$ cat src/rtl/cir_avg_pkg.sv
// rtl/cir_avg_pkg.sv - shared types, widths and readback map for the CIR averaging sequencer
package cir_avg_pkg;

    localparam int THR_W     = 32;
    localparam int LOG_AVG_W = 3;
    localparam int SEQ_LEN_W = 10;
    localparam int PKT_CNT_W = 7;

    typedef enum logic [1:0] {
        ST_IDLE,
        ST_APPLY,
        ST_RESET,
        ST_RUN
    } state_t;

    // Readback register byte addresses
    localparam logic [7:0] ADDR_THRESHOLD   = 8'h00;
    localparam logic [7:0] ADDR_LOG_AVG     = 8'h04;
    localparam logic [7:0] ADDR_SEQ_LEN     = 8'h08;
    localparam logic [7:0] ADDR_WIN_CNT     = 8'h0C;
    localparam logic [7:0] ADDR_OUT_PKT_CNT = 8'h10;
    localparam logic [7:0] ADDR_STATUS      = 8'h14;

    // Index of the last packet in a window: 2^log_avg - 1
    function automatic logic [PKT_CNT_W-1:0] pkt_max(input logic [LOG_AVG_W-1:0] log_avg);
        logic [PKT_CNT_W:0] one_hot;
        logic [PKT_CNT_W:0] full;
        one_hot          = '0;
        one_hot[log_avg] = 1'b1;
        full             = one_hot - (PKT_CNT_W+1)'(1);
        return full[PKT_CNT_W-1:0];
    endfunction

endpackage

$ cat src/rtl/cir_avg_frame_cnt.sv
// rtl/cir_avg_frame_cnt.sv - sample/packet counter pair that regenerates sequence framing
//
// Ports:
//   clk, resetn     clock, synchronous active-low reset
//   clr             zero both counters (new configuration)
//   beat            one accepted sample
//   seq_len         samples per packet (non-zero while counting)
//   log_avg         log2 of packets per window
//   last            current sample is the last of its packet
//   win_done        this beat completes a window
module cir_avg_frame_cnt
    import cir_avg_pkg::*;
(
    input  logic                 clk,
    input  logic                 resetn,
    input  logic                 clr,
    input  logic                 beat,
    input  logic [SEQ_LEN_W-1:0] seq_len,
    input  logic [LOG_AVG_W-1:0] log_avg,
    output logic                 last,
    output logic                 win_done
);

    logic [SEQ_LEN_W-1:0] smp_cnt;
    logic [PKT_CNT_W-1:0] pkt_cnt;
    logic                 pkt_last;

    assign last     = (smp_cnt == seq_len - SEQ_LEN_W'(1));
    assign pkt_last = (pkt_cnt == pkt_max(log_avg));
    assign win_done = beat & last & pkt_last;

    always_ff @(posedge clk) begin
        if (!resetn || clr) begin
            smp_cnt <= '0;
            pkt_cnt <= '0;
        end else if (beat) begin
            if (last) begin
                smp_cnt <= '0;
                pkt_cnt <= pkt_last ? '0 : pkt_cnt + PKT_CNT_W'(1);
            end else begin
                smp_cnt <= smp_cnt + SEQ_LEN_W'(1);
            end
        end
    end

endmodule

$ cat src/rtl/cir_avg_sched.sv
// rtl/cir_avg_sched.sv - applies CIR averaging config at window boundaries and re-frames the sample stream
//
// Ports:
//   ap_clk, ap_rst_n                  clock, synchronous active-low reset
//   cfg_stb, cfg_*                    runtime configuration request
//   s_tdata/s_tvalid/s_tready/s_tlast sample input (s_tlast only checked)
//   m_tdata/m_tvalid/m_tready/m_tlast sample output to the core, regenerated framing
//   core_rst_n                        core reset, active-low
//   threshold_V, log_avg_size_V, seq_len_V  applied configuration
//   mon_tvalid/mon_tready/mon_tlast   core output handshake monitor
//   busy, err_len, win_cnt, out_pkt_cnt     status and counters
module cir_avg_sched
    import cir_avg_pkg::*;
#(
    parameter int RST_CYCLES = 4,
    parameter int CNT_W      = 16
) (
    input  logic                 ap_clk,
    input  logic                 ap_rst_n,
    input  logic                 cfg_stb,
    input  logic [THR_W-1:0]     cfg_threshold,
    input  logic [LOG_AVG_W-1:0] cfg_log_avg,
    input  logic [SEQ_LEN_W-1:0] cfg_seq_len,
    input  logic [31:0]          s_tdata,
    input  logic                 s_tvalid,
    output logic                 s_tready,
    input  logic                 s_tlast,
    output logic [31:0]          m_tdata,
    output logic                 m_tvalid,
    input  logic                 m_tready,
    output logic                 m_tlast,
    output logic                 core_rst_n,
    output logic [THR_W-1:0]     threshold_V,
    output logic [LOG_AVG_W-1:0] log_avg_size_V,
    output logic [SEQ_LEN_W-1:0] seq_len_V,
    input  logic                 mon_tvalid,
    input  logic                 mon_tready,
    input  logic                 mon_tlast,
    output logic                 busy,
    output logic                 err_len,
    output logic [CNT_W-1:0]     win_cnt,
    output logic [CNT_W-1:0]     out_pkt_cnt
);

    localparam int TMR_W = $clog2(RST_CYCLES + 1);

    state_t               state;
    logic [THR_W-1:0]     sh_thr;
    logic [LOG_AVG_W-1:0] sh_log;
    logic [SEQ_LEN_W-1:0] sh_seq;
    logic                 pend;
    logic [TMR_W-1:0]     timer;
    logic                 run;
    logic                 beat;
    logic                 last;
    logic                 win_done;

    assign run      = (state == ST_RUN);
    assign busy     = (state != ST_IDLE);
    assign m_tdata  = s_tdata;
    assign m_tvalid = s_tvalid & run;
    assign s_tready = m_tready & run;
    assign m_tlast  = last & run;
    assign beat     = s_tvalid & s_tready;

    cir_avg_frame_cnt u_frame (
        .clk      (ap_clk),
        .resetn   (ap_rst_n),
        .clr      (state == ST_APPLY),
        .beat     (beat),
        .seq_len  (seq_len_V),
        .log_avg  (log_avg_size_V),
        .last     (last),
        .win_done (win_done)
    );

    always_ff @(posedge ap_clk) begin
        if (!ap_rst_n) begin
            state          <= ST_IDLE;
            core_rst_n     <= 1'b0;
            threshold_V    <= '0;
            log_avg_size_V <= '0;
            seq_len_V      <= '0;
            sh_thr         <= '0;
            sh_log         <= '0;
            sh_seq         <= '0;
            pend           <= 1'b0;
            timer          <= '0;
            err_len        <= 1'b0;
            win_cnt        <= '0;
            out_pkt_cnt    <= '0;
        end else begin
            if (mon_tvalid && mon_tready && mon_tlast && out_pkt_cnt != '1)
                out_pkt_cnt <= out_pkt_cnt + CNT_W'(1);
            if (win_done && win_cnt != '1)
                win_cnt <= win_cnt + CNT_W'(1);
            if (beat && (s_tlast != m_tlast))
                err_len <= 1'b1;

            // Applied config is loaded on the edge that leaves IDLE/RUN so it
            // is already visible during the APPLY cycle; pend clears on that
            // same edge so a strobe arriving then survives for the next window.
            case (state)
                ST_IDLE: begin
                    if (pend) begin
                        pend <= 1'b0;
                        if (sh_seq != '0) begin
                            state          <= ST_APPLY;
                            threshold_V    <= sh_thr;
                            log_avg_size_V <= sh_log;
                            seq_len_V      <= sh_seq;
                        end
                    end
                end
                ST_APPLY: begin
                    timer      <= TMR_W'(RST_CYCLES);
                    core_rst_n <= 1'b0;
                    state      <= ST_RESET;
                end
                ST_RESET: begin
                    if (timer == TMR_W'(1)) begin
                        core_rst_n <= 1'b1;
                        state      <= ST_RUN;
                    end else begin
                        timer <= timer - TMR_W'(1);
                    end
                end
                ST_RUN: begin
                    if (pend && win_done) begin
                        pend <= 1'b0;
                        if (sh_seq != '0) begin
                            state          <= ST_APPLY;
                            threshold_V    <= sh_thr;
                            log_avg_size_V <= sh_log;
                            seq_len_V      <= sh_seq;
                        end else begin
                            state      <= ST_IDLE;
                            core_rst_n <= 1'b0;
                        end
                    end
                end
                default: state <= ST_IDLE;
            endcase

            // A new strobe always wins over the pend clear above
            if (cfg_stb) begin
                sh_thr <= cfg_threshold;
                sh_log <= cfg_log_avg;
                sh_seq <= cfg_seq_len;
                pend   <= 1'b1;
            end
        end
    end

endmodule

$ cat config.mk
export PLATFORM = asap7
export DESIGN_NAME = cir_avg_sched
export DESIGN_NICKNAME = d
export VERILOG_FILES = /design/src/rtl/cir_avg_pkg.sv /design/src/rtl/cir_avg_frame_cnt.sv /design/src/rtl/cir_avg_sched.sv
export SDC_FILE = /design/constraint.sdc
export NUM_CORES = 1
export LEC_CHECK = 0
export ABC_AREA = 0
export BUFFER_PORTS_ARGS = -buffer_cell BUFx3_ASAP7_75t_R
export CAP_MARGIN = 20
export CORE_UTILIZATION = 37
export CORNER = BC
export DETAILED_ROUTE_END_ITERATION = 16
export GPL_TIMING_DRIVEN = 0
export PLACE_DENSITY = 0.66
export RECOVER_POWER = 25
export SETUP_SLACK_MARGIN = 30.0
export SLEW_MARGIN = 20
export SYNTH_ARGS = -nofsm -noshare
export SYNTH_HDL_FRONTEND = slang
export SYNTH_SLANG_ARGS = --single-unit
$ cat constraint.sdc
# times in ps, capacitances in fF
create_clock -name ap_clk -period 330 [get_ports ap_clk]
set_input_delay 49.5 -clock ap_clk [delete_from_list [all_inputs] [get_ports ap_clk]]
set_output_delay 49.5 -clock ap_clk [all_outputs]
set_load 1 [all_outputs]
# Word-level counts from Yosys, hierarchy flattened
# Index checks and enable logic that the tools add are counted.
[totals] output_inout_bits=115 wordCells=99 register_bits=147 input_bits=86
[classes] n_eq_ne=16 n_bitwise=6 n_addsub=7 mux=31 reduce_logical=22 magnitude_cmp=2
[ops] op="32-bit two-way mux" count=3
[ops] op="32-bit one-hot mux with 2 select lines" count=1
[ops] op="10-bit two-way mux" count=4
[ops] op="16-bit by 1-bit adder with 16-bit output (second input constant)" count=2
[ops] op="16-bit != test (second input constant)" count=2
[ops] op="10-bit one-hot mux with 2 select lines" count=1
[ops] op="3-bit two-way mux" count=4
[ops] op="3-bit one-hot mux with 2 select lines" count=2
[ops] op="10-bit by 1-bit adder with 10-bit output (second input constant)" count=1
[ops] op="10-bit equality test" count=1
[ops] op="2-bit != test (second input constant)" count=5
[ops] op="10-bit nonzero test" count=1
[ops] op="10-bit by 1-bit subtractor with 10-bit output (second input constant)" count=1
[ops] op="2-bit two-way mux" count=4
[ops] op="2-bit one-hot mux with 4 select lines" count=1
[ops] op="4-bit AND reduction" count=2
[ops] op="7-bit by 1-bit adder with 7-bit output (second input constant)" count=1
[ops] op="7-bit equality test" count=1
[ops] op="1-bit logical AND" count=7
[ops] op="1-bit two-way mux" count=7
[ops] op="7-bit two-way mux" count=1
[ops] op="7-bit by 1-bit subtractor with 7-bit output (second input constant)" count=1
[ops] op="1-bit AND" count=6
[ops] op="2-bit AND reduction" count=3
[ops] op="other kinds (18)" count=22

# Logic depth before layout (Yosys ltp)
# Gate-level depths: netlist of run 1.
[logic_depth] depth_word=11 ltp_mapped=10 mapped_depth_nobuf=7

# Hierarchy
# Synthesis of run 1 repeated with hierarchy kept, for this count alone.
[unflattened] hier_cells=883 area_unflattened_um2=107.892
[by_module_without_submodules] mod="cir_avg_sched" area_per_inst_um2=86.226 cells_each=709 seq_area_each_um2=37.908 n_inst=1
[by_module_without_submodules] mod="cir_avg_frame_cnt" area_per_inst_um2=21.666 cells_each=174 seq_area_each_um2=4.957 n_inst=1

# Worst setup path after synthesis of run 1
# OpenSTA, ideal clock, no wires.
[synth_timing] kind="register -> register" start="register seq_len_V[2]" end="register threshold_V[2]" path_buffers=2 t_arrival_ps=257.8 required_time_ps=316.6 setup_slack_ps=58.8 synth_period_minus_slack_ps=271.2 stages_incl_launch_ff=10 path_cell_list="DFFHQNx1 AND4x2 XNOR2x2 OR5x1 OR2x2 OR4x2 AO21x1 BUFx6f BUFx6f AOI221x1"
[synth_between] elab_chain_len=7
[synth_lines] element="start: declaration" line="cir_avg_sched.sv:35" source="output logic [SEQ_LEN_W-1:0] seq_len_V,"
[synth_lines] element="start signal: assignment" line="cir_avg_sched.sv:111" source="seq_len_V <= sh_seq;"
[synth_lines] element="start signal: assignment" line="cir_avg_sched.sv:135" source="seq_len_V <= sh_seq;"
[synth_lines] element="10-bit by 1-bit subtractor with 10-bit output" line="cir_avg_frame_cnt.sv:28" source="assign last = (smp_cnt == seq_len - SEQ_LEN_W'(1));"
[synth_lines] element="10-bit equality test" line="cir_avg_frame_cnt.sv:28"
[synth_lines] element="1-bit AND (2 in series)" line="cir_avg_frame_cnt.sv:30" source="assign win_done = beat & last & pkt_last;"
[synth_lines] element="1-bit logical AND" line="cir_avg_sched.sv:129" source="if (pend && win_done) begin"
[synth_lines] element="2-bit by 1-bit != test with 1-bit output (no line)"
[synth_lines] element="3-bit AND reduction (no line)"
[synth_lines] element="end signal: assignment" line="cir_avg_sched.sv:109" source="threshold_V <= sh_thr;"
[synth_lines] element="end signal: assignment" line="cir_avg_sched.sv:133" source="threshold_V <= sh_thr;"
[synth_lines] element="end: declaration" line="cir_avg_sched.sv:33" source="output logic [THR_W-1:0] threshold_V,"
# Every way passes these cells.
# A chain may end at the register's enable or synchronous reset.

# Worst setup path after layout of run 1
[layout_timing] start="register seq_len_V[1]" end="output m_tlast"
[layout_between] elab_chain_len=3
[layout_lines] element="10-bit by 1-bit subtractor with 10-bit output" line="cir_avg_frame_cnt.sv:28"
[layout_lines] element="10-bit equality test" line="cir_avg_frame_cnt.sv:28"
[layout_lines] element="1-bit AND" line="cir_avg_sched.sv:63" source="assign m_tlast = last & run;"
[layout_lines] element="end: declaration" line="cir_avg_sched.sv:31" source="output logic m_tlast,"
# Every way passes these cells.

==> summary.txt, run 1 <==
Critical path
  • Worst Path Arrival: 269 ps
  • Slowest-stage cell, CP: DFFHQNx1
  • Worst reg2reg endpoint: threshold_V[29]
  • CP Data Required Time: 281 ps
  • Worst path max stage delay: 39 ps
  • Critical Path, Cell by Cell: BUFx6f, AND4x2, XNOR2x2, OR5x1, OR2x2, OR3x1, INVx1, BUFx3
  • WS Path Type: reg2out
  • Crit path to: m_tlast
  • Reg2reg path depth: 11
  • Worst setup SP type: flop
  • Crit path launch: seq_len_V[1]
  • Max FO, Critical Path: 6
  • Endpoint class of the critical path: output port
  • Register-to-register setup slack: 33 ps
  • Critical R2R Launch: seq_len_V[1]

Finish
  • Commonest non-fill, non-tap cells in the layout: BUFx3, DFFHQNx1, BUFx2
  • Area of the multi-input gates: 51.3 µm²
  • NumNets Final: 1071
  • # diodes: 0
  • Commonest non-fill, non-tap cell in the layout: BUFx3
  • Synth-to-Final Area Change: 26.5%
  • Fin cells: 1122
  • Final Cell Area: 132 µm²
  • Fraction of final layout cells sized beyond drive strength 1: 0.499
  • FF+latch area: 42.9 µm²
  • Fillers: 1429

Synthesis
  • Yosys warns: 1
  • Syn nets: 859
  • Synth unique cells: 35
  • Mapped Avg Cell Area: 0.135 µm²
  • #FFs+latches synth: 147
  • Syn Inst Count: 773
  • Register area share after synthesis: 0.409
  • Mapped Area: 105 µm²

STA
  • Final Hold Violating Endpoints: 0
  • Clock Skew: 4.21 ps
  • Final hold slack: 2.86 ps
  • Minimum clock period: 319 ps
  • Slew Viols, Final: 0
  • Setup TNS: 0 ps
  • F_max: 3140 MHz
  • RSZ-0062 raised after global routing: true
  • Period Utilization, post-route: 0.966
  • Slew @ Worst Pin: 51.8 ps
  • Slew headroom: 0.838
  • Final setup viols: 0

Clocking
  • Sink Count: 147
  • Root buf cell: BUFx4
  • TritonCTS clock tree: built
  • Clock Tree Buf Depth: 2
  • Clk slew on worst S/H paths: 17 ps
  • Clock Latency Late Sink: 63 ps
  • H-tree depth: 4
  • Num CTS Buffers: 17

Detailed routing
  • Detailed-route via count: 7574
  • Via/cell ratio: 6.75
  • Initial DRC count: 195
  • Final wirelength: 2240 µm
  • Drt wl/cell: 1.99 µm
  • Remaining DRCs: 0
  • Final ANT Viol Nets: 0
  • Drt pass-1 iters: 4

Floorplan
  • Width of the die: 18.8 µm
  • Starting Density: 0.372
  • Die H: 18.8 µm
  • Core ar.: 281 µm²
  • I/O Pins: 201
  • Die area: 354 µm²
  • # rows: 62

Place
  • Port bufs: 167
  • GPL Wtd Cong: 0.544
  • Placed cell areas: 123 µm²
  • Inst Count DP: 1064
  • Dpl hpwl: 1690 µm

Min path
  • HP Start: cfg_threshold[26]
  • Worst Hold Class: in2reg

Power and ir drop
  • IR drop worst, VDD: 4760 µV
  • Power Dens Cells: 14900 mW/mm²
  • Leakage power: 0.0861 µW

Run status
  • Status: finished clean

Global routing
  • GRT Total Usage: 0.0757
  • Congestion Overflow GR: 0
  • Vias in the first global route: 7048
  • First-pass GRT wire length: 3520 µm
  • Largest net degree at the start of global routing: 17

Job
  • Max Cap Violations: 0
## metrics by stage
step | power [µW] | util | worst slack (ps)
floorplan | 1090 | - | 58.8
global placement | 1200 | 0.437 | 38.6
detailed placement | 1200 | 0.437 | 38.8
CTS | 1960 | 0.464 | 10.4
global route | 2020 | 0.471 | 0.749
finish | 1970 | 0.471 | 11.3
## routing by layer
layer	vias up	global-route usage	wire [µm]
M1	3056	-	-
M2	4021	0.171	930
M3	378	0.144	1040
M4	119	0.0354	195
M5	0	0.0206	75
M6	0	0	0
M7	-	0	0
## final cells by class
cell class | count | area share
Multi-Input combinational cell | 453 | 0.387
Sequential cell | 147 | 0.324
Timing Repair Buffer | 193 | 0.126
Buffer | 81 | 0.0537
Clock buffer | 21 | 0.0359
Inverter | 92 | 0.0304
Tap cell | 124 | 0.0273
Clock inverter | 11 | 0.0155
## sequential cells by signal, summed over array words and instances (netlist names), 3 cells and up
register and flops:
sh_thr 32, threshold_V 32, out_pkt_cnt 16, win_cnt 16
seq_len_V 10, sh_seq 10, u_frame.smp_cnt 10, u_frame.pkt_cnt 7
log_avg_size_V 3, sh_log 3, timer 3
## Yosys cell counts
| cell type | instances | share of area |
|---|---|---|
| OR5x1 | 7 | 0.0078 |
| AO221x1 | 1 | 0.0014 |
| NOR3x1 | 2 | 0.0031 |
| OR4x2 | 2 | 0.0022 |
| BUFx4f | 2 | 0.0022 |
| OR3x4 | 2 | 0.0025 |
| NAND2x2 | 1 | 0.0014 |
| OR3x1 | 23 | 0.019 |
| OR2x4 | 1 | 0.0011 |
| AND4x1 | 5 | 0.0049 |
| BUFx6f | 6 | 0.0084 |
| AND2x2 | 64 | 0.053 |
| NAND2x1 | 64 | 0.053 |
| AO21x1 | 17 | 0.014 |
| OR4x1 | 16 | 0.016 |
| XOR2x2 | 8 | 0.012 |
| INVx1 | 92 | 0.038 |
| BUFx3 | 7 | 0.0058 |
| AND5x2 | 1 | 0.0028 |
| DFFHQNx1 | 147 | 0.41 |
| OR2x2 | 15 | 0.013 |
| AO21x2 | 1 | 0.00097 |
| AOI221x1 | 46 | 0.090 |
| OAI21x1 | 27 | 0.030 |
| OA21x2 | 13 | 0.013 |
| XNOR2x1 | 1 | 0.0017 |
| OA211x2 | 67 | 0.075 |
| NAND3x1 | 4 | 0.0061 |
| XNOR2x2 | 13 | 0.020 |
| NOR2x1 | 11 | 0.0092 |
| AOI21x1 | 7 | 0.0078 |
| BUFx2 | 66 | 0.046 |
| AND3x1 | 32 | 0.027 |
| AND4x2 | 1 | 0.0011 |
| OAI22x1 | 1 | 0.0014 |
## worst min-delay path by stage
stage | slack [ps] | end | cells past startpoint
floorplan | 40 | win_cnt[15] | 1
global placement | 41 | win_cnt[15] | 1
detailed placement | 42 | win_cnt[15] | 1
CTS | 3 | sh_thr[13] | 2
global route | 0.3 | sh_thr[25] | 2
finish | 3 | sh_thr[26] | 2
## worst max-delay path: cells and delay by family (launching register included)
kind          cells  cell delay, ps
simple gates      4             102
buf+inv           3              40
flops             1              39
xor+xnor          1              25
## kinds of logic after synthesis
kind of cell / synth area share
AO/OA/AOI/OAI: 0.233
buffers and inverters: 0.101
XOR/XNOR: 0.0338
AND/OR/NAND/NOR: 0.223
flip-flops: 0.409
## power breakdown
part / internal (µW) / switching [µW] / total (µW)
Clock: 439 / 319 / 758
Combinational: 231 / 197 / 428
Sequential: 742 / 39.9 / 781
## timing repair
action	in CTS	in global routing
endpoints found under the hold margin	0	7
cloned	0	4
hold buffers	0	7
gates resized for setup	3	14
setup buffers	7	8
pin swaps	2	5
endpoints found under the setup margin	1	41
Note: power is estimated with default switching activity, not from simulation.
==> run 2: changes to the inputs <==
--- a/config.mk
+++ b/config.mk
@@ -8,6 +8,7 @@
 export ABC_AREA = 0
 export BUFFER_PORTS_ARGS = -buffer_cell BUFx3_ASAP7_75t_R
 export CAP_MARGIN = 20
+export CORE_MARGIN = 1.2
 export CORE_UTILIZATION = 37
 export CORNER = BC
 export DETAILED_ROUTE_END_ITERATION = 16
==> constraint.sdc (replaced) <==
# times in ps, capacitances in fF
create_clock -name ap_clk -period 330 [get_ports ap_clk]
set_input_delay 49.5 -clock ap_clk [delete_from_list [all_inputs] [get_ports ap_clk]]
set_output_delay 49.5 -clock ap_clk [all_outputs]
set_load 2 [all_outputs]
==> run 2 against run 1 <==
  * Global-route usage decreased by 0.19 points
  * Hold slack better by 0.17 ps
  * Total power shrank 0.57%
  * Sequential share of layout area rose by 0.071 points
  * Clock skew up 1.6 ps
  * Final cell count grew 0.18%
  * Via count grew 0.83%
  * Maximum frequency grew 0.20%
  * Combinational power rose by 2%
  * Clock power shrank 2%
  * Largest power group unchanged
==> summary.txt, run 2 (same netlist as run 1, synthesis figures left out) <==
Critical path
  • Worst setup SP type: flop
  • Endpoint class of the critical path: output port
  • CP Data Required Time: 281 ps
  • Max FO, Critical Path: 6
  • Worst Path Arrival: 269 ps
  • WS Path Type: reg2out

Power and ir drop
  • Leakage power: 0.0847 µW
  • Total power: 1960 µW
  • Power Dens Cells: 14800 mW/mm²
  • IR drop worst, VDD: 4090 µV

STA
  • Slew @ Worst Pin: 51.7 ps
  • Final Hold Violating Endpoints: 0
  • Slew headroom: 0.838
  • Setup TNS: 0 ps
  • Minimum clock period: 318 ps
  • PnR worst setup slack: 11.9 ps
  • Clock Skew: 5.86 ps
  • Period Utilization, post-route: 0.964
  • Final setup viols: 0
  • RSZ-0062 raised after global routing: true
  • Slew Viols, Final: 0
  • F_max: 3140 MHz

Global routing
  • Congestion Overflow GR: 0
  • First-pass GRT wire length: 3510 µm
  • GRT Max-Usage Layer: M2
  • GR Util M2: 0.170
  • M3 Use GR: 0.137
  • M4 usage: 0.0333
  • GRT Total Usage: 0.0738
  • Largest net degree at the start of global routing: 17
  • Vias in the first global route: 7130

Job
  • Max Cap Violations: 0

Clocking
  • Clock Latency Late Sink: 65 ps
  • TritonCTS clock tree: built
  • Num CTS Buffers: 17
  • Clk slew on worst S/H paths: 16 ps
  • H-tree depth: 4
  • Sink Count: 147
  • Root buf cell: BUFx4
  • Clock Tree Buf Depth: 2

Detailed routing
  • Drt wl/cell: 2.00 µm
  • Drt pass-1 iters: 4
  • Initial DRC count: 119
  • Final wirelength: 2240 µm
  • Detailed-route via count: 7637
  • Remaining DRCs: 0
  • Via/cell ratio: 6.79
  • Final ANT Viol Nets: 0

Finish
  • Commonest non-fill, non-tap cell in the layout: BUFx3
  • # diodes: 0
  • Fraction of final layout cells sized beyond drive strength 1: 0.501
  • Final Cell Area: 132 µm²
  • Fillers: 1385
  • Biggest registers after layout: sh_thr (32), threshold_V (32)
  • NumNets Final: 1075
  • Synth-to-Final Area Change: 26.2%
  • Area of the multi-input gates: 51.3 µm²
  • FF+latch area: 42.9 µm²
  • Commonest non-fill, non-tap cells in the layout: BUFx3, DFFHQNx1, BUFx2

Floorplan
  • I/O Pins: 201
  • Width of the die: 19.2 µm
  • Die H: 19.2 µm
  • # rows: 61
  • Starting Density: 0.380
  • Core ar.: 276 µm²
  • Die area: 369 µm²

Place
  • GPL Wtd Cong: 0.540
  • Placed cell areas: 123 µm²
  • Dpl hpwl: 1730 µm
  • Pre-CTS setup slack: 39.9 ps
  • Port bufs: 167

Min path
  • Worst Hold Class: in2reg

Run status
  • Status: finished clean
## run 2: cell types whose count changed in the layout (fill, tap and decap cells not counted), sizes merged
cell | previous run | this run
INV | 99 | 98
CKINVDC | 4 | 6
BUF | 295 | 298
## run 2: cell type report
class                           count  share of cell area
Tap cell                          122              0.0269
Clock buffer                       20              0.0330
Timing Repair Buffer              197               0.127
Clock inverter                     12              0.0203
Inverter                           92              0.0304
Sequential cell                   147               0.325
Buffer                             81              0.0496
Multi-Input combinational cell    453               0.388
## run 2: worst paths after layout
path | depth (start not counted) | end | from | slack, ps
min reg2reg | 1 | win_cnt[15] | win_cnt[15] | 42
min | 2 | sh_thr[10] | cfg_threshold[10] | 3
max | 8 | m_tlast | seq_len_V[1] | 12
max reg2reg | 11 | threshold_V[19] | seq_len_V[1] | 38
## run 2: power breakdown
group,total (µW),internal [µW],switching [µW]
logic,436,226,210
registers,781,741,39.3
clock network,741,409,332
## run 2: layer usage
metal | share of wire | routed length, µm
M6 | 0 | 0
M7 | 0 | 0
M4 | 0.094 | 210
M5 | 0.041 | 91
M2 | 0.41 | 930
M3 | 0.45 | 1010
## run 2: critical path, cell delays in order (launching register included)
cell and delay, ps:
DFFHQNx1 39, BUFx6f 16, AND4x2 26, XNOR2x2 25, OR5x1 29, OR2x2 20
OR3x1 23, INVx1 10, BUFx3 15
## run 2: timing repair
item | in CTS | in global routing
setup endpoints to repair | 1 | 36
cloned | 0 | 0
hold buffers | 0 | 14
endpoints found under the hold margin | 0 | 14
pin swaps | 5 | 3
resized for setup | 4 | 0
setup buffers | 11 | 5
## run 2: per-stage QoR
stage                     instances  hold WS, ps  utilization
after floorplan                 773         40.2            -
after CTS                      1105         1.48        0.475
after detailed placement       1062         41.9        0.446
final                          1124         3.03        0.479
after global routing           1124        0.168        0.479
after global placement         1062         41.4        0.446
==> run 3: changes to the inputs <==
--- a/config.mk
+++ b/config.mk
@@ -11,11 +11,13 @@
 export CORE_MARGIN = 1.2
 export CORE_UTILIZATION = 37
 export CORNER = BC
+export CTS_BUF_LIST = BUFx16f_ASAP7_75t_R
 export DETAILED_ROUTE_END_ITERATION = 16
 export GPL_TIMING_DRIVEN = 0
 export PLACE_DENSITY = 0.66
 export RECOVER_POWER = 25
 export SETUP_SLACK_MARGIN = 30.0
+export SKIP_LAST_GASP = 1
 export SLEW_MARGIN = 20
 export SYNTH_ARGS = -nofsm -noshare
 export SYNTH_HDL_FRONTEND = slang
==> run 3 against run 2 <==
  * Sequential power about the same
  * Setup slack improved by 16 ps
  * First-iteration DRC count grew 19%
  * Total power increased by 9.6%
  * Die area did not move
  * Non-clock buffer count decreased by 14
  * Hold slack gained 13 ps
  * Clock skew rose by 3.7 ps
  * Wire length rose by 0.45%
  * Global-route usage is 0.056 points higher
  * Flip-flop and latch count unchanged
==> summary.txt, run 3 (same netlist as run 1, synthesis figures left out) <==
Run status
  • Status: finished clean

Critical path
  • Endpoint class of the critical path: output port
  • Critical Path, Cell by Cell: BUFx6f, AND4x2, XNOR2x2, OR5x1, OR2x2, OR3x1, INVx1, BUFx3
  • Worst path max stage delay: 39 ps
  • Max FO, Critical Path: 6
  • Slowest-stage cell, CP: DFFHQNx1
  • CP Data Required Time: 281 ps
  • WS Path Type: reg2out
  • Buf+Inv Stages, Crit Path: 3
  • Worst setup SP type: flop
  • Delay-heaviest family, CP: simple AND/OR/NAND/NOR gates
  • Worst Path Arrival: 253 ps

Floorplan
  • Width of the die: 19.2 µm
  • Die H: 19.2 µm
  • Core ar.: 276 µm²
  • Starting Density: 0.380
  • # rows: 61
  • I/O Pins: 201
  • Die area: 369 µm²

Detailed routing
  • Detailed-route via count: 7531
  • Initial DRC count: 142
  • Drt pass-1 iters: 4
  • Drt wl/cell: 2.03 µm
  • Final ANT Viol Nets: 0
  • Via/cell ratio: 6.78
  • Remaining DRCs: 0
  • Final wirelength: 2250 µm

Place
  • Dpl hpwl: 1730 µm
  • Port bufs: 167
  • Pre-CTS setup slack: 39.9 ps
  • GPL Wtd Cong: 0.540
  • Placed cell areas: 123 µm²
  • Inst Count DP: 1062

Clocking
  • Root buf cell: BUFx16f
  • H-tree depth: 4
  • Number of hold buffers added after cts: 0
  • TritonCTS clock tree: built
  • Clock Tree Buf Depth: 2
  • Sink Count: 147
  • Num CTS Buffers: 17
  • Clock Latency Late Sink: 52 ps
  • Clk slew on worst S/H paths: 13 ps

Min path
  • Worst Hold Class: in2reg

Finish
  • Commonest non-fill, non-tap cell in the layout: BUFx3
  • # diodes: 0
  • FF+latch area: 42.9 µm²
  • Biggest registers after layout: sh_thr (32), threshold_V (32)
  • Final Cell Area: 133 µm²
  • Area of the multi-input gates: 51.3 µm²
  • Commonest non-fill, non-tap cells in the layout: BUFx3, DFFHQNx1, INVx1
  • Fin cells: 1110
  • Fillers: 1397
  • NumNets Final: 1061
  • Fraction of final layout cells sized beyond drive strength 1: 0.494
  • Synth-to-Final Area Change: 27.0%

STA
  • RSZ-0062 raised after global routing: true
  • Final setup viols: 0
  • Minimum clock period: 302 ps
  • Clock Skew: 9.55 ps
  • PnR worst setup slack: 27.6 ps
  • F_max: 3310 MHz
  • Slew @ Worst Pin: 51.6 ps
  • Final Hold Violating Endpoints: 0
  • Period Utilization, post-route: 0.916
  • Slew Viols, Final: 0
  • Setup TNS: 0 ps
  • Slew headroom: 0.839

Global routing
  • Vias in the first global route: 7204
  • Largest net degree at the start of global routing: 17
  • First-pass GRT wire length: 3540 µm
  • GRT Total Usage: 0.0743
  • Congestion Overflow GR: 0

Power and ir drop
  • IR drop worst, VDD: 7100 µV
  • Power Dens Cells: 16100 mW/mm²
  • Total power: 2140 µW
  • Leakage power: 0.0861 µW

Job
  • Max Cap Violations: 0
## run 3: final timing paths
| path | start | slack [ps] | depth (start not counted) | endpoint |
|---|---|---|---|---|
| worst min-delay path | cfg_threshold[17] | 16 | 2 | sh_thr[17] |
| worst max register to register | seq_len_V[1] | 38 | 11 | threshold_V[29] |
| worst min register to register | win_cnt[15] | 42 | 1 | win_cnt[15] |
| worst max-delay path | seq_len_V[1] | 28 | 8 | m_tlast |
## run 3: routing by layer
| layer | vias to the layer above | track usage | wire length [µm] |
|---|---|---|---|
| M1 | 3037 | - | - |
| M2 | 3993 | 0.170 | 948 |
| M3 | 380 | 0.139 | 1010 |
| M4 | 121 | 0.0323 | 198 |
| M5 | 0 | 0.0246 | 97 |
| M6 | 0 | 0 | 0 |
| M7 | - | 0 | 0 |
## run 3: power breakdown
group	leakage (µW)	switching, µW	internal (µW)
combinational	0.0546	208	223
sequential	0.0240	39.9	744
clock	0.00747	369	561
total	0.0861	617	1530
## run 3: cell type report
cell class,count,share of cell area
well taps,122,0.0268
multi-input cells,453,0.386
inverters,92,0.0303
flip-flops and latches,147,0.323
repair buffers,183,0.119
clock inverters,13,0.0206
clock buffers,19,0.0458
plain buffers,81,0.0494
## run 3: repair_timing
action | in CTS | in global routing
hold endpoints to repair | 0 | 0
endpoints found under the setup margin | 1 | 41
cloned | 0 | 0
pin swaps | 5 | 3
setup buffers | 11 | 5
resized for setup | 4 | 0
## run 3: stage by stage
stage                     hold WS, ps   util
after detailed placement         41.9  0.446
after global routing             12.3  0.482
after CTS                        14.1  0.481
final                            15.6  0.482
after global placement           41.4  0.446
after floorplan                  40.2      -
